This design was run with modified .lib files in place of the original ASAP7 PDK's. Gate delays, capacitances and power were changed (see the excerpt below), so these are not the results of the original ASAP7. The PDK's .lef, .gds and wire RC files are unchanged.

[src/rtl/mole_pkg.sv]
// Shared types and constants for the whack-a-mole round controller.
package mole_pkg;

  localparam int NUM_MOLES = 18;

  // Fibonacci taps for x^32 + x^22 + x^2 + x + 1 (bits 31, 21, 1, 0).
  localparam int                LFSR_W    = 32;
  localparam logic [LFSR_W-1:0] LFSR_TAPS = 32'h8020_0003;

  typedef logic [NUM_MOLES-1:0] mole_vec_t;
  typedef logic [7:0]           round_cnt_t;

  typedef enum logic [2:0] {
    ST_IDLE,
    ST_SPAWN,
    ST_SHOW,
    ST_REPORT,
    ST_GAP,
    ST_DONE
  } mole_state_t;

endpackage

[src/rtl/mole_spawner_if.sv]
// Board-side inputs and scorer-side outputs of the mole spawner; master is the spawner.
interface mole_spawner_if;
  import mole_pkg::*;

  logic       start;
  mole_vec_t  hit_in;
  mole_vec_t  led_moles;
  mole_vec_t  hit_reg;
  logic       round_done;
  round_cnt_t round_count;
  logic       game_over;

  modport master (
    input  start, hit_in,
    output led_moles, hit_reg, round_done, round_count, game_over
  );

  modport slave (
    output start, hit_in,
    input  led_moles, hit_reg, round_done, round_count, game_over
  );

endinterface

[src/rtl/mole_lfsr.sv]
// Seedable 32-bit Fibonacci LFSR; free-runs every cycle, loads SEED on reset.
module mole_lfsr
  import mole_pkg::*;
#(
  parameter logic [LFSR_W-1:0] SEED = 32'hACE1_2024
) (
  input  logic              clk,
  input  logic              reset,
  output logic [LFSR_W-1:0] lfsr
);

  logic feedback;

  assign feedback = ^(lfsr & LFSR_TAPS);

  always_ff @(posedge clk) begin
    if (!reset) begin
      lfsr <= SEED;
    end else begin
      lfsr <= {lfsr[LFSR_W-2:0], feedback};
    end
  end

endmodule

[src/rtl/mole_spawner.sv]
// Whack-a-mole round controller: spawns a random lit pattern, collects hits, reports once per round.
// Define MOLE_EARLY_CLEAR_EN to end a round's window as soon as every lit mole has been hit.
module mole_spawner
  import mole_pkg::*;
#(
  parameter int                WINDOW_CYCLES = 50_000_000,
  parameter int                GAP_CYCLES    = 12_500_000,
  parameter int                NUM_ROUNDS    = 20,
  parameter logic [LFSR_W-1:0] SEED          = 32'hACE1_2024
) (
  input  logic           clk,
  input  logic           reset,
  mole_spawner_if.master bus
);

  // Window and gap timing share one down-counter.
  localparam int MAX_CYCLES = (WINDOW_CYCLES > GAP_CYCLES) ? WINDOW_CYCLES : GAP_CYCLES;
  localparam int CNT_W      = $clog2(MAX_CYCLES + 1);

  typedef logic [CNT_W-1:0] cnt_t;

  localparam cnt_t WIN_LOAD = cnt_t'(WINDOW_CYCLES - 1);
  localparam cnt_t GAP_LOAD = cnt_t'(GAP_CYCLES - 1);

  logic [LFSR_W-1:0] lfsr;
  mole_state_t       state;
  cnt_t              cnt;
  mole_vec_t         pattern;
  mole_vec_t         acc;
  mole_vec_t         hit_prev;
  mole_vec_t         acc_next;
  mole_vec_t         spawn_raw;
  mole_vec_t         spawn_pat;
  logic              window_end;

  mole_vec_t         led_q;
  mole_vec_t         hit_q;
  logic              done_q;
  round_cnt_t        rc_q;
  logic              over_q;

  mole_lfsr #(.SEED(SEED)) u_lfsr (
    .clk   (clk),
    .reset (reset),
    .lfsr  (lfsr)
  );

  // Only fresh presses on lit moles count; an empty random draw falls back to a single mole.
  always_comb begin
    acc_next   = acc | (bus.hit_in & ~hit_prev & pattern);
    spawn_raw  = lfsr[NUM_MOLES-1:0] & lfsr[LFSR_W-1 -: NUM_MOLES];
    spawn_pat  = (spawn_raw != '0) ? spawn_raw : (mole_vec_t'(1) << lfsr[3:0]);
    window_end = (cnt == '0);
`ifdef MOLE_EARLY_CLEAR_EN
    window_end = window_end || (acc_next == pattern);
`else
    window_end = window_end;
`endif
  end

  always_ff @(posedge clk) begin
    if (!reset) begin
      state    <= ST_IDLE;
      cnt      <= '0;
      pattern  <= '0;
      acc      <= '0;
      hit_prev <= '0;
      led_q    <= '0;
      hit_q    <= '0;
      done_q   <= 1'b0;
      rc_q     <= '0;
      over_q   <= 1'b0;
    end else begin
      hit_prev <= bus.hit_in;
      unique case (state)
        ST_IDLE, ST_DONE: begin
          if (bus.start) begin
            state  <= ST_SPAWN;
            rc_q   <= '0;
            over_q <= 1'b0;
          end
        end
        ST_SPAWN: begin
          pattern <= spawn_pat;
          led_q   <= spawn_pat;
          acc     <= '0;
          cnt     <= WIN_LOAD;
          state   <= ST_SHOW;
        end
        ST_SHOW: begin
          acc <= acc_next;
          if (window_end) begin
            state  <= ST_REPORT;
            hit_q  <= acc_next;
            done_q <= 1'b1;
            rc_q   <= rc_q + 1'b1;
          end else begin
            cnt <= cnt - 1'b1;
          end
        end
        ST_REPORT: begin
          hit_q  <= '0;
          done_q <= 1'b0;
          led_q  <= '0;
          cnt    <= GAP_LOAD;
          state  <= ST_GAP;
        end
        ST_GAP: begin
          if (cnt == '0) begin
            if (rc_q == round_cnt_t'(NUM_ROUNDS)) begin
              state  <= ST_DONE;
              over_q <= 1'b1;
            end else begin
              state <= ST_SPAWN;
            end
          end else begin
            cnt <= cnt - 1'b1;
          end
        end
        default: state <= ST_IDLE;
      endcase
    end
  end

  assign bus.led_moles   = led_q;
  assign bus.hit_reg     = hit_q;
  assign bus.round_done  = done_q;
  assign bus.round_count = rc_q;
  assign bus.game_over   = over_q;

endmodule

[src/flat_wrapper.sv]
// flat-port wrapper written by rule: the top's interface ports become plain ports
module mole_spawner_flat import mole_pkg::*;
#(
  parameter int                WINDOW_CYCLES = 50_000_000,
  parameter int                GAP_CYCLES    = 12_500_000,
  parameter int                NUM_ROUNDS    = 20,
  parameter logic [LFSR_W-1:0] SEED          = 32'hACE1_2024
)
  (clk, reset, bus_start, bus_hit_in, bus_led_moles, bus_hit_reg, bus_round_done, bus_round_count, bus_game_over);
  mole_spawner_if bus_i ();
  input  logic clk;
  input  logic reset;
  input wire logic [$bits(bus_i.start)-1:0] bus_start;
  input wire logic [$bits(bus_i.hit_in)-1:0] bus_hit_in;
  output wire logic [$bits(bus_i.led_moles)-1:0] bus_led_moles;
  output wire logic [$bits(bus_i.hit_reg)-1:0] bus_hit_reg;
  output wire logic [$bits(bus_i.round_done)-1:0] bus_round_done;
  output wire logic [$bits(bus_i.round_count)-1:0] bus_round_count;
  output wire logic [$bits(bus_i.game_over)-1:0] bus_game_over;
  assign bus_i.start = bus_start;
  assign bus_i.hit_in = bus_hit_in;
  assign bus_led_moles = bus_i.led_moles;
  assign bus_hit_reg = bus_i.hit_reg;
  assign bus_round_done = bus_i.round_done;
  assign bus_round_count = bus_i.round_count;
  assign bus_game_over = bus_i.game_over;
  mole_spawner #(.WINDOW_CYCLES(WINDOW_CYCLES), .GAP_CYCLES(GAP_CYCLES), .NUM_ROUNDS(NUM_ROUNDS), .SEED(SEED)) u_core (.clk(clk), .reset(reset), .bus(bus_i));
endmodule
[config.mk]
export PLATFORM = asap7
export DESIGN_NAME = mole_spawner_flat
export DESIGN_NICKNAME = d
export VERILOG_FILES = /design/src/rtl/mole_pkg.sv /design/src/rtl/mole_spawner_if.sv /design/src/rtl/mole_lfsr.sv /design/src/rtl/mole_spawner.sv /design/src/flat_wrapper.sv
export SDC_FILE = /design/constraint.sdc
export NUM_CORES = 1
export LEC_CHECK = 0
export ABC_AREA = 1
export BUFFER_PORTS_ARGS = -buffer_cell BUFx2_ASAP7_75t_R
export CAP_MARGIN = 0
export CELL_PAD_IN_SITES_DETAIL_PLACEMENT = 1
export CELL_PAD_IN_SITES_GLOBAL_PLACEMENT = 1
export CORE_UTILIZATION = 48
export CORNER = TC
export DETAILED_ROUTE_END_ITERATION = 16
export PLACE_DENSITY_LB_ADDON = 0.25
export SETUP_SLACK_MARGIN = 20.0
export SYNTH_ARGS = -nofsm -noshare
export SYNTH_HDL_FRONTEND = slang
export SYNTH_SLANG_ARGS = --single-unit
export TC_NLDM_LIB_FILES = /design/modified/asap7sc7p5t_AO_RVT_TT_nldm_211120.lib /design/modified/asap7sc7p5t_INVBUF_RVT_TT_nldm_220122.lib /design/modified/asap7sc7p5t_OA_RVT_TT_nldm_211120.lib /design/modified/asap7sc7p5t_SIMPLE_RVT_TT_nldm_211120.lib /design/modified/asap7sc7p5t_SEQ_RVT_TT_nldm_220123.lib
[constraint.sdc]
# times in ps, capacitances in fF
create_clock -name clk -period 345 [get_ports clk]
set_input_delay 69 -clock clk [delete_from_list [all_inputs] [get_ports clk]]
set_output_delay 69 -clock clk [all_outputs]
set_load 1 [all_outputs]
[asap7_excerpts/config.mk]
# From asap7/config.mk (excerpt)
# The design's config.mk overrides what is set with ?=.
export DONT_USE_CELLS          = *x1p*_ASAP7* *xp*_ASAP7*
export DONT_USE_CELLS          += SDF* ICG*
export IO_PLACER_H             ?= M4
export IO_PLACER_V             ?= M5
export MIN_ROUTING_LAYER       ?= M2
export MIN_CLK_ROUTING_LAYER   ?= M4
export MAX_ROUTING_LAYER       ?= M7
[asap7_excerpts/tech.lef]
# From asap7/lef/asap7_tech_1x_201209.lef (excerpt)
LAYER M2
  TYPE ROUTING ;
  DIRECTION HORIZONTAL ;
  WIDTH 0.018 ;
  PITCH 0.045 0.036 ;
END M2
LAYER M3
  TYPE ROUTING ;
  DIRECTION VERTICAL ;
  PITCH 0.036 ;
  WIDTH 0.018 ;
END M3
LAYER M4
  TYPE ROUTING ;
  DIRECTION HORIZONTAL ;
  PITCH 0.048 ;
  WIDTH 0.024 ;
END M4
LAYER M5
  TYPE ROUTING ;
  DIRECTION VERTICAL ;
  PITCH 0.048 ;
  WIDTH 0.024 ;
END M5
LAYER M6
  TYPE ROUTING ;
  DIRECTION HORIZONTAL ;
  PITCH 0.064 ;
  WIDTH 0.032 ;
END M6
LAYER M7
  TYPE ROUTING ;
  DIRECTION VERTICAL ;
  PITCH 0.064 ;
  WIDTH 0.032 ;
  TYPE ROUTING ;
  DIRECTION VERTICAL ;
END M7
# From asap7/lef/asap7sc7p5t_28_R_1x_220121a.lef (excerpt)
SITE asap7sc7p5t
  CLASS CORE ;
  SIZE 0.054 BY 0.270 ;
END asap7sc7p5t
[asap7_excerpts/setRC.tcl]
# From asap7/setRC.tcl (excerpt)
# kohm/um and fF/um, for estimates until the routed wires are extracted.
set_layer_rc -layer M2 -resistance 4.62311E-02 -capacitance 1.84542E-01
set_layer_rc -layer M3 -resistance 3.63251E-02 -capacitance 1.53955E-01
set_layer_rc -layer M4 -resistance 2.03083E-02 -capacitance 1.89434E-01
set_layer_rc -layer M5 -resistance 1.93005E-02 -capacitance 1.71593E-01
set_layer_rc -layer M6 -resistance 1.18619E-02 -capacitance 1.76146E-01
set_layer_rc -layer M7 -resistance 1.25311E-02 -capacitance 1.47030E-01
set_wire_rc -signal -resistance 3.23151E-02 -capacitance 1.73323E-01
set_wire_rc -clock -resistance 5.13971E-02 -capacitance 1.44549E-01
[asap7_excerpts/modified/cells.lib]
/* Modified .lib (not the original ASAP7 values) */
/* Excerpt of the modified library that the flow read. Cells: for some kinds of gate, the type with
   the most total area after synthesis. Some cells of the worst setup path after synthesis are
   included. Delay tables are given for some arcs of that path, cut to the rows and columns near its
   slews and loads. Of an arc's conditions, only those that set its delay on the path are kept. The
   other tables are samples, cut to their first index points. Units and nominal conditions, the same
   in each file, are given once. Everything else is left out. */
/* /design/modified/asap7sc7p5t_AO_RVT_TT_nldm_211120.lib (modified) */
library (asap7sc7p5t_AO_RVT_TT_nldm_211120) {
  delay_model : table_lookup;
  capacitive_load_unit (1,ff);
  leakage_power_unit : "1pW";
  time_unit : "1ps";
  voltage_unit : "1V";
  input_threshold_pct_fall : 50;
  input_threshold_pct_rise : 50;
  nom_voltage : 0.7;
  output_threshold_pct_fall : 50;
  output_threshold_pct_rise : 50;
  slew_lower_threshold_pct_fall : 10;
  slew_lower_threshold_pct_rise : 10;
  slew_upper_threshold_pct_fall : 90;
  slew_upper_threshold_pct_rise : 90;
  lu_table_template (delay_template_7x7_x1) {
    variable_1 : input_net_transition;
    variable_2 : total_output_net_capacitance;
  }
  power_lut_template (power_template_7x7_x1) {
    variable_1 : input_transition_time;
    variable_2 : total_output_net_capacitance;
  }
  cell (AOI21x1_ASAP7_75t_R) {
    area : 0.11664;
    leakage_power () {
      value : 134.577;
    }
    pin (Y) {
      direction : output;
      function : "(!A1 * !B) + (!A2 * !B)";
      max_capacitance : 23.04;
      timing () {
        related_pin : "A2";
        timing_sense : negative_unate;
        timing_type : combinational;
        cell_rise (delay_template_7x7_x1) {
          index_1 ("10, 20");
          index_2 ("0.36, 0.72");
          values ( \
            "7.7558, 8.83477", \
            "9.47652, 10.7284" \
          );
        }
      }
      internal_power () {
        related_pin : "B";
        when : "(!A1 * !A2)";
        rise_power (power_template_7x7_x1) {
          index_1 ("5, 10, 20");
          index_2 ("0.36, 0.72");
          values ( \
            "0.314535, 0.319429", \
            "0.307411, 0.313498", \
            "0.307086, 0.30701" \
          );
        }
      }
    }
    pin (A1) {
      direction : input;
      capacitance : 1.06802;
    }
    pin (A2) {
      direction : input;
      capacitance : 0.924757;
    }
    pin (B) {
      direction : input;
      capacitance : 1.089;
    }
  }
}
/* /design/modified/asap7sc7p5t_INVBUF_RVT_TT_nldm_220122.lib (modified) */
library (asap7sc7p5t_INVBUF_RVT_TT_nldm_211120) {
  lu_table_template (delay_template_7x7_x1) {
    variable_1 : input_net_transition;
    variable_2 : total_output_net_capacitance;
  }
  cell (BUFx2_ASAP7_75t_R) {
    area : 0.0729;
    leakage_power () {
      value : 139.155;
    }
    pin (Y) {
      direction : output;
      function : "A";
      max_capacitance : 92.16;
    }
    pin (A) {
      direction : input;
      capacitance : 0.518251;
    }
  }
  cell (BUFx6f_ASAP7_75t_R) {
    area : 0.1458;
    pin (Y) {
      direction : output;
      function : "A";
      max_capacitance : 184.32;
      timing () {
        related_pin : "A";
        timing_sense : positive_unate;
        timing_type : combinational;
        cell_fall (delay_template_7x7_x1) {
          index_1 ("5, 10, 20, 40");
          index_2 ("2.88, 5.76, 11.52");
          values ( \
            "16.0144, 18.2853, 22.0827", \
            "17.8627, 20.1356, 23.9406", \
            "21.473, 23.7137, 27.5192", \
            "27.5464, 29.8983, 33.836" \
          );
        }
      }
    }
    pin (A) {
      direction : input;
      capacitance : 1.16678;
    }
  }
  cell (INVx1_ASAP7_75t_R) {
    area : 0.04374;
    leakage_power () {
      value : 47.0661;
    }
    pin (Y) {
      direction : output;
      function : "!A";
      max_capacitance : 46.08;
      timing () {
        related_pin : "A";
        timing_sense : negative_unate;
        timing_type : combinational;
        cell_rise (delay_template_7x7_x1) {
          index_1 ("5, 10, 20");
          index_2 ("0.72, 1.44, 2.88");
          values ( \
            "7.11436, 10.1365, 16.0428", \
            "8.96034, 11.9644, 17.8323", \
            "11.941, 15.7267, 21.7995" \
          );
        }
      }
    }
    pin (A) {
      direction : input;
      capacitance : 0.626127;
    }
  }
}
/* /design/modified/asap7sc7p5t_OA_RVT_TT_nldm_211120.lib (modified) */
library (asap7sc7p5t_OA_RVT_TT_nldm_211120) {
  lu_table_template (delay_template_7x7_x1) {
    variable_1 : input_net_transition;
    variable_2 : total_output_net_capacitance;
  }
  cell (OA21x2_ASAP7_75t_R) {
    area : 0.10206;
    leakage_power () {
      value : 149.37;
    }
    pin (Y) {
      direction : output;
      function : "(A1 * B) + (A2 * B)";
      max_capacitance : 92.16;
    }
    pin (A1) {
      direction : input;
      capacitance : 0.593512;
    }
    pin (A2) {
      direction : input;
      capacitance : 0.625833;
    }
    pin (B) {
      direction : input;
      capacitance : 0.61274;
    }
  }
  cell (OAI21x1_ASAP7_75t_R) {
    area : 0.11664;
    pin (Y) {
      direction : output;
      function : "(!A1 * !A2) + (!B)";
      max_capacitance : 46.08;
      timing () {
        related_pin : "B";
        timing_sense : negative_unate;
        timing_type : combinational;
        when : "(!A1 * A2)";
        cell_fall (delay_template_7x7_x1) {
          index_1 ("20, 40");
          index_2 ("0.72, 1.44, 2.88");
          values ( \
            "13.4114, 16.2068, 20.9228", \
            "17.2568, 20.999, 27.0675" \
          );
        }
      }
    }
    pin (A1) {
      direction : input;
      capacitance : 1.19027;
    }
    pin (A2) {
      direction : input;
      capacitance : 1.01917;
    }
    pin (B) {
      direction : input;
      capacitance : 1.33824;
    }
  }
}
/* /design/modified/asap7sc7p5t_SIMPLE_RVT_TT_nldm_211120.lib (modified) */
library (asap7sc7p5t_SIMPLE_RVT_TT_nldm_211120) {
  lu_table_template (delay_template_7x7_x1) {
    variable_1 : input_net_transition;
    variable_2 : total_output_net_capacitance;
  }
  power_lut_template (power_template_7x7_x1) {
    variable_1 : input_transition_time;
    variable_2 : total_output_net_capacitance;
  }
  cell (AND2x2_ASAP7_75t_R) {
    area : 0.08748;
    leakage_power () {
      value : 209.7;
    }
    pin (Y) {
      direction : output;
      function : "(A * B)";
      max_capacitance : 92.16;
      timing () {
        related_pin : "A";
        timing_sense : positive_unate;
        timing_type : combinational;
        cell_rise (delay_template_7x7_x1) {
          index_1 ("5, 10, 20");
          index_2 ("1.44, 2.88, 5.76");
          values ( \
            "25.5081, 30.2117, 38.3839", \
            "27.0981, 31.7876, 39.9913", \
            "30.1285, 34.81, 42.9927" \
          );
        }
      }
    }
    pin (A) {
      direction : input;
      capacitance : 0.44466;
    }
    pin (B) {
      direction : input;
      capacitance : 0.484216;
    }
  }
  cell (NAND2x1_ASAP7_75t_R) {
    area : 0.08748;
    leakage_power () {
      value : 76.6378;
    }
    pin (Y) {
      direction : output;
      function : "(!A) + (!B)";
      max_capacitance : 46.08;
    }
    pin (A) {
      direction : input;
      capacitance : 0.871361;
    }
    pin (B) {
      direction : input;
      capacitance : 0.871491;
    }
  }
  cell (NAND2x2_ASAP7_75t_R) {
    area : 0.1458;
    pin (Y) {
      direction : output;
      function : "(!A) + (!B)";
      max_capacitance : 92.16;
      timing () {
        related_pin : "A";
        timing_sense : negative_unate;
        timing_type : combinational;
        cell_rise (delay_template_7x7_x1) {
          index_1 ("10, 20, 40, 80");
          index_2 ("1.44, 2.88, 5.76");
          values ( \
            "10.3213, 12.8967, 17.9654", \
            "13.4556, 16.0734, 21.1009", \
            "18.2237, 21.7437, 27.594", \
            "24.8566, 29.8259, 37.7078" \
          );
        }
      }
    }
    pin (A) {
      direction : input;
      capacitance : 1.6914;
    }
    pin (B) {
      direction : input;
      capacitance : 1.79478;
    }
  }
  cell (NOR2x1_ASAP7_75t_R) {
    area : 0.08748;
    leakage_power () {
      value : 68.9328;
    }
    pin (Y) {
      direction : output;
      function : "(!A * !B)";
      max_capacitance : 46.08;
      internal_power () {
        related_pin : "B";
        rise_power (power_template_7x7_x1) {
          index_1 ("5, 10");
          index_2 ("0.72, 1.44");
          values ( \
            "0.189307, 0.193017", \
            "0.183305, 0.189014" \
          );
        }
      }
    }
    pin (A) {
      direction : input;
      capacitance : 0.951292;
    }
    pin (B) {
      direction : input;
      capacitance : 0.966321;
    }
  }
  cell (NOR2x2_ASAP7_75t_R) {
    area : 0.1458;
    pin (Y) {
      direction : output;
      function : "(!A * !B)";
      max_capacitance : 92.16;
      timing () {
        related_pin : "A";
        timing_sense : negative_unate;
        timing_type : combinational;
        cell_fall (delay_template_7x7_x1) {
          index_1 ("20, 40");
          index_2 ("1.44, 2.88, 5.76");
          values ( \
            "9.64641, 11.6625, 15.0984", \
            "12.8176, 15.5563, 19.8756" \
          );
        }
      }
    }
    pin (A) {
      direction : input;
      capacitance : 1.83425;
    }
    pin (B) {
      direction : input;
      capacitance : 1.94829;
    }
  }
  cell (OR4x1_ASAP7_75t_R) {
    area : 0.10206;
    leakage_power () {
      value : 124.358;
    }
    pin (Y) {
      direction : output;
      function : "(A) + (B) + (C) + (D)";
      max_capacitance : 46.08;
      timing () {
        related_pin : "A";
        timing_sense : positive_unate;
        timing_type : combinational;
        cell_rise (delay_template_7x7_x1) {
          index_1 ("5, 10");
          index_2 ("0.72, 1.44, 2.88");
          values ( \
            "13.4965, 16.5622, 22.3852", \
            "15.1914, 18.2426, 24.071" \
          );
        }
      }
    }
    pin (A) {
      direction : input;
      capacitance : 0.637907;
    }
    pin (B) {
      direction : input;
      capacitance : 0.590485;
    }
    pin (C) {
      direction : input;
      capacitance : 0.586121;
    }
    pin (D) {
      direction : input;
      capacitance : 0.606938;
    }
  }
  cell (XOR2x2_ASAP7_75t_R) {
    area : 0.16038;
    leakage_power () {
      value : 191.436;
    }
    pin (Y) {
      direction : output;
      function : "(A * !B) + (!A * B)";
      max_capacitance : 92.16;
      timing () {
        related_pin : "A";
        timing_sense : positive_unate;
        timing_type : combinational;
        when : "!B";
        cell_rise (delay_template_7x7_x1) {
          index_1 ("5, 10, 20");
          index_2 ("1.44, 2.88");
          values ( \
            "17.6939, 20.6948", \
            "18.6205, 21.6193", \
            "20.3386, 23.3234" \
          );
        }
      }
    }
    pin (A) {
      direction : input;
      capacitance : 1.01292;
    }
    pin (B) {
      direction : input;
      capacitance : 1.06923;
    }
  }
}
/* /design/modified/asap7sc7p5t_SEQ_RVT_TT_nldm_220123.lib (modified) */
library (asap7sc7p5t_SEQ_RVT_TT_nldm_220123) {
  lu_table_template (delay_template_7x7) {
    variable_1 : input_net_transition;
    variable_2 : total_output_net_capacitance;
  }
  power_lut_template (passive_power_template_7x1) {
    variable_1 : input_transition_time;
  }
  cell (DFFHQNx1_ASAP7_75t_R) {
    area : 0.2916;
    leakage_power () {
      value : 204.466;
    }
    pin (QN) {
      direction : output;
      function : "IQN";
      max_capacitance : 46.08;
      timing () {
        related_pin : "CLK";
        timing_sense : non_unate;
        timing_type : rising_edge;
        cell_fall (delay_template_7x7) {
          index_1 ("5, 10");
          index_2 ("1.44, 2.88, 5.76");
          values ( \
            "52.6543, 61.3027, 74.226", \
            "54.4612, 63.1104, 76.0342" \
          );
        }
      }
    }
    pin (CLK) {
      direction : input;
      capacitance : 0.493725;
      internal_power () {
        when : "(!D * !QN)";
        fall_power (passive_power_template_7x1) {
          index_1 ("5, 10, 20");
          values ( \
            "0.52793, 0.524773, 0.519346" \
          );
        }
      }
    }
    pin (D) {
      direction : input;
      capacitance : 0.581175;
    }
    ff (IQN,IQNN) {
      clocked_on : "CLK";
      next_state : "!D";
    }
  }
}
(results with the modified .lib)
=== Word level (Yosys, flattened, before mapping) ===
Cells that the tools add are included.
W data, S select, Z words.

* Output and inout bits: 46
* Word-level logic and storage cells: 68
* Input bits: 21
* Flip-flop bits (word level): 161

* Multiplexer cells: 21
* Reductions and logical operators: 17
* $add $sub $neg: 2
* Shift operators: 1
* Equal/unequal tests: 11
* Bitwise operators: 5

{| class="wikitable"
|+ Operators with widths
! operator !! count
|-
| $pmux W18 S2 || 3
|-
| $pmux W26 S3 || 1
|-
| $and A18 B18 Y18 || 3
|-
| $mux W18 || 2
|-
| $reduce_xor A32 Y1 || 1
|-
| $logic_not A26 Y1 || 1
|-
| $mux W26 || 1
|-
| $sub A26 B1 Y26 const B || 1
|-
| $not A18 Y18 || 1
|-
| $or A18 B18 Y18 || 1
|-
| $reduce_bool A18 Y1 || 1
|-
| $shl A1 B4 Y18 const A || 1
|-
| $mux W8 || 2
|-
| $pmux W8 S2 || 1
|-
| $pmux W3 S5 || 1
|-
| $mux W3 || 4
|-
| $reduce_bool A2 Y1 || 5
|-
| $add A8 B1 Y8 const B || 1
|-
| $eq A8 B5 Y1 const B || 1
|-
| $eq A3 B2 Y1 const B || 2
|-
| $eq A3 B3 Y1 const B || 2
|-
| $ne A2 B1 Y1 const B || 3
|-
| $reduce_and A3 Y1 || 2
|-
| $mux W1 || 4
|-
| 8 further kinds || 12
|}

=== Longest topological paths before layout ===
* Word-level depth: 6
* Mapped depth: 11
* Depth with buffers taken out: 10

=== Cells and area by module ===
A second synthesis with hierarchy kept.

* Cell total of the unflattened synthesis: 964
* Area, all modules: 121.014 um^2

{| class="wikitable"
|+ Modules (own cells, without submodules)
! module !! area an instance (um^2) !! instances !! cells each
|-
| mole_spawner || 104.699 || 1 || 858
|-
| mole_lfsr || 16.315 || 1 || 106
|}

=== Worst setup path before layout ===
OpenSTA, ideal clock, no wires.

* Kind: register to register
* Start: register u_core.cnt[0]
* End: register u_core.cnt[8]
* Arrival time: 245.0 ps
* Setup time: 21.4 ps
* Slack: 78.6 ps
* Cell stages (with the launch flop): 10
* Data required time: 323.6 ps
* Clock period less this slack: 266.4 ps
* Path through: DFFHQNx1 -> NAND2x2 -> NOR2x2 -> NAND2x2 -> NOR2x2 -> BUFx6f -> AOI22x1 -> BUFx3 -> OAI21x1 -> AOI21x1

* Word-level cells in the longest chain between the ends: 3

{| class="wikitable"
|+ Ends and longest elaborated chain
! what !! RTL line !! text
|-
| start, declared || mole_spawner.sv:27 || <nowiki>cnt_t cnt;</nowiki>
|-
| start signal, assigned || mole_spawner.sv:98 || <nowiki>cnt <= cnt - 1'b1;</nowiki>
|-
| start signal, assigned || mole_spawner.sv:117 || <nowiki>cnt <= cnt - 1'b1;</nowiki>
|-
| $sub A26 B1 Y26 or $logic_not A26 Y1 (tied branches) || -- ||
|-
| $mux W26 or $ne A2 B2 Y1 (tied branches) || -- ||
|-
| $pmux W26 S3 or $reduce_and A2 Y1 (tied branches) || -- ||
|}

Several ways; a longest one is shown, not always the timed one. The select of a mux whose other input is x is not followed.
A chain may end at the register's enable or synchronous reset.

=== Worst setup path in the final report ===
Same ends and word-level chain as after synthesis.

=== Use of the excerpt's cells after synthesis ===
{| class="wikitable"
|+ Cells by type
! cell type !! count !! area of all instances (um^2)
|-
| DFFHQNx1 || 161 || 46.948
|-
| NOR2x1 || 190 || 16.621
|-
| AOI21x1 || 76 || 8.865
|-
| INVx1 || 143 || 6.255
|-
| NAND2x1 || 63 || 5.511
|-
| AND2x2 || 28 || 2.449
|-
| OA21x2 || 22 || 2.245
|-
| BUFx2 || 28 || 2.041
|-
| OAI21x1 || 17 || 1.983
|-
| XOR2x2 || 12 || 1.925
|-
| OR4x1 || 10 || 1.021
|-
| BUFx6f || 5 || 0.729
|-
| NAND2x2 || 4 || 0.583
|-
| NOR2x2 || 4 || 0.583
|-
| types not in the excerpt (16) || 126 || 15.644
|-
| total || 889 || 113.403
|}

=== Slew, load and delay along the worst setup path after synthesis ===
OpenSTA, ideal clock, no wires.

* Kind: register to register
* Clock arrival at the launching flip-flop: 0.0 ps

{| class="wikitable"
|+ Arcs
! cell type !! timing arc !! edge in and out !! slew at the input (ps) !! load (fF) !! cell delay (ps) !! arrival at the output (ps)
|-
| DFFHQNx1 || CLK -> QN || rise -> fall || 0.0 || 5.00 || 69.0 || 69.0
|-
| NAND2x2 || A -> Y || fall -> rise || 50.3 || 2.80 || 23.6 || 92.6
|-
| NOR2x2 || A -> Y || rise -> fall || 24.7 || 5.45 || 15.8 || 108.4
|-
| NAND2x2 || A -> Y || fall -> rise || 18.7 || 5.72 || 20.6 || 129.1
|-
| NOR2x2 || A -> Y || rise -> fall || 28.3 || 2.09 || 12.0 || 141.1
|-
| BUFx6f || A -> Y || fall -> fall || 12.0 || 8.63 || 22.7 || 163.8
|-
| AOI22x1 || A1 -> Y || fall -> rise || 14.6 || 3.17 || 18.7 || 182.6
|-
| BUFx3 || A -> Y || rise -> rise || 29.2 || 9.97 || 35.5 || 218.1
|-
| OAI21x1 || B -> Y || rise -> fall || 33.7 || 0.92 || 17.0 || 235.1
|-
| AOI21x1 || A2 -> Y || fall -> rise || 18.4 || 0.58 || 10.0 || 245.0
|}

* Arrival time: 245.0 ps
* Data required time: 323.6 ps
* Slack: 78.6 ps

(results with the modified .lib)
==> run metrics <==
status completed; GRT Util Overall 8.75%; Cell Area, Placed 119 sq um; slowest stage cell, crit path DFFHQNx1; number of synthesized register bits 161; first-pass GRT wire length 3410 microns; complex-gate fraction of the synthesized area 20.1%; site row count 56; CTS Buffer Depth 2; Layout Nets 968; count of cell types in the netlist 30; min-delay src bus_hit_in[12]; GRT overflow 0; total CTS buffers 17; Slew HR 51.5%; Finished Cell Area 127 sq um; die width 17.4 microns; Routed Wire Length 2100 microns; post-synth net total 910; # resized after CTS 0; number of global-route vias before repair 6,974; htree depth 4; Critical Path RT 414 ps; WP buf/inv 1; share of synthesized cell area in and, or, nand and nor gates 27.1%; # IOs 67; Hold Slack 6.80 ps; CTS tree done; port bufs 66; M2 wire length 916 microns; end of the worst register-to-register path u_core.cnt[8]; max-cap viol count 0; peak supply drop 0.00478 V; RD Place Congestion 0.545; r2r startpoint u_core.cnt[0]; largest net degree at the start of global routing 51; Startpoint Class flop; synthesized area per cell 0.128 sq um; Initial Util 48.9%; clock sinks 161; Hold Buf Count CTS 0; Cells after Synth 889; core area 232 sq um; die height 17.4 microns; M3 wire length 1020 microns; final hold violation count 0; Detailed Place HPWL 1540 microns; Pwr per Cell Area 15,500 mW/mm^2; clk_skew 6.59 ps; DR iter-0 viols 117; area leader, netlist DFFHQNx1; vias 7,109; commonest cells in the netlist NOR2x1 (190), DFFHQNx1 (161), INVx1 (143); Leak 0.100 uW; Max Slew Vio Count 0; Slew @ Worst Pin 155 ps; DRC errors left 0; Critical Path Stages 8; largest family of logic cells by synthesized area simple AND/OR/NAND/NOR gates; clk slew on worst S/H paths 21 ps; Hold EP u_core.hit_prev[12]; adder-cell area share of the yosys netlist 0%; RSZ-0062 raised after global routing false; post-synthesis sequential area ratio 41.4%; Antenna Cells 0; setup violators final 0; drt first pass iters 2; drt via density 6.63; Reg with most FFs u_core.u_lfsr.lfsr; family with the most delay on the worst path simple AND/OR/NAND/NOR gates; XOR/XNOR Fraction of Synth Area 2.26%; number of flip-flops in the largest register 32; WS Path Type flop to flop; Synth top area share 41.4%; Top Registers u_core.u_lfsr.lfsr: 32 flops, u_core.cnt: 26 flops; Worst setup EP type flop; Worst R2R Setup Slack 46 ps; layout cell share with drive strength beyond 1 20.5%; die area 302 sq um; CP Cell Sequence NAND2x2, NOR2x2, NAND2x2, NOR2x2, AOI22x1, BUFx3, OAI21x1, AOI21x1; Main synth FF type DFFHQNx1; CP max FO 20; Post-synth ARST share 0%; count leader, synth NOR2x1; Cell Area, Synth 113 sq um; Synth-to-Final Area Change 11.6%; M4 Routed Length 112 microns; CTS root buf BUFx4; Sum Neg Setup Slack 0 ps; CP arrival 368 ps; Antenna Nets Post-Route 0; worst hold stages 2; FMAX 3.34 GHz; drt wl/cell 1.96 microns; Final Cycle Share 86.7%; final worst path period need 299 ps; Hold WC Path Type primary input to flop; R2R cell count 8; Worst path max stage delay 77 ps; Synth Warn # 1; fillcell total 1,608; largest cells by area after synthesis DFFHQNx1 (41%), NOR2x1 (15%), AOI21x1 (7.8%), INVx1 (5.5%), NAND2x1 (4.9%); Post-CTS Setup Inserts 0; Worst-Skew Late Latency 87 ps
kinds of logic after synthesis:
family / count (synthesis)
and+or+nand+nor: 333
DFF: 161
AOI/OAI and AO/OA: 187
buffers and inverters: 192
xor gates and xnor gates: 16
worst max-delay path by stage:
stage,from,to
2_1_floorplan,u_core.cnt[0],u_core.cnt[8]
3_3_place_gp,u_core.cnt[0],u_core.bus.round_count[3]
5_1_grt,u_core.cnt[0],u_core.bus.round_count[3]
6_report,u_core.cnt[0],u_core.cnt[8]
4_1_cts,u_core.cnt[0],u_core.bus.round_count[3]
3_5_place_dp,u_core.cnt[0],u_core.bus.round_count[3]
per-layer routing:
layer | GRT usage, % | part of all wire (%) | up-vias
M6 | 0 | 0 | 0
M7 | 0 | 0 | -
M2 | 21.0 | 44 | 3894
M5 | 2.31 | 2.6 | 0
M1 | - | - | 2920
M4 | 2.18 | 5.3 | 63
M3 | 17.2 | 48 | 232
area by class of cell:
class / count / area [sq um] / area share (%)
multi-input combinational: 536 / 56.1 / 44.4
sequential: 161 / 46.9 / 37.1
inverter: 148 / 6.59 / 5.21
timing repair buffer: 83 / 6.53 / 5.16
clock inverter: 14 / 3.59 / 2.83
clock buffer: 18 / 3.48 / 2.75
tap: 112 / 3.27 / 2.58
per-stage QoR:
stage / cells / setup slack (ps) / util, % / total power, uW
detailed placement: 1040 / 46.2 / 51.5 / 1530
CTS: 1072 / 47.0 / 54.6 / 1980
finish: 1072 / 46.0 / 54.6 / 1960
floorplan: 889 / 78.6 / - / 1450
global placement: 1040 / 51.5 / 51.5 / 1520
global route: 1072 / 34.3 / 54.6 / 2030
report_power, final:
part | internal (uW) | switching (uW) | total (uW)
Clock | 187 | 271 | 458
Sequential | 614 | 78.0 | 692
Combinational | 285 | 527 | 812
Total | 1090 | 876 | 1960
cell usage in the layout, fill, tap and decap left out, types with 2 or more instances in the layout:
| cell type | n |
|---|---|
| AND3x1 | 8 |
| AO21x1 | 19 |
| INVx2 | 5 |
| OR4x1 | 10 |
| NOR2x2 | 4 |
| AOI211x1 | 8 |
| BUFx2 | 66 |
| CKINVDCx5p33 | 2 |
| NOR3x1 | 10 |
| NAND2x2 | 4 |
| AOI22x1 | 2 |
| NAND2x1 | 63 |
| XNOR2x2 | 4 |
| CKINVDCx8 | 3 |
| OAI21x1 | 17 |
| CKINVDCx10 | 2 |
| AO22x1 | 17 |
| OR3x1 | 11 |
| AOI221x1 | 11 |
| OA21x2 | 22 |
| BUFx3 | 13 |
| XOR2x2 | 12 |
| NOR2x1 | 190 |
| NAND3x1 | 4 |
| INVx1 | 142 |
| BUFx6f | 4 |
| BUFx10 | 16 |
| DFFHQNx1 | 161 |
| INVx4 | 3 |
| AO32x1 | 14 |
| CKINVDCx6p67 | 2 |
| AND2x2 | 28 |
| AOI21x1 | 76 |
(Power assumes the default switching activity.)
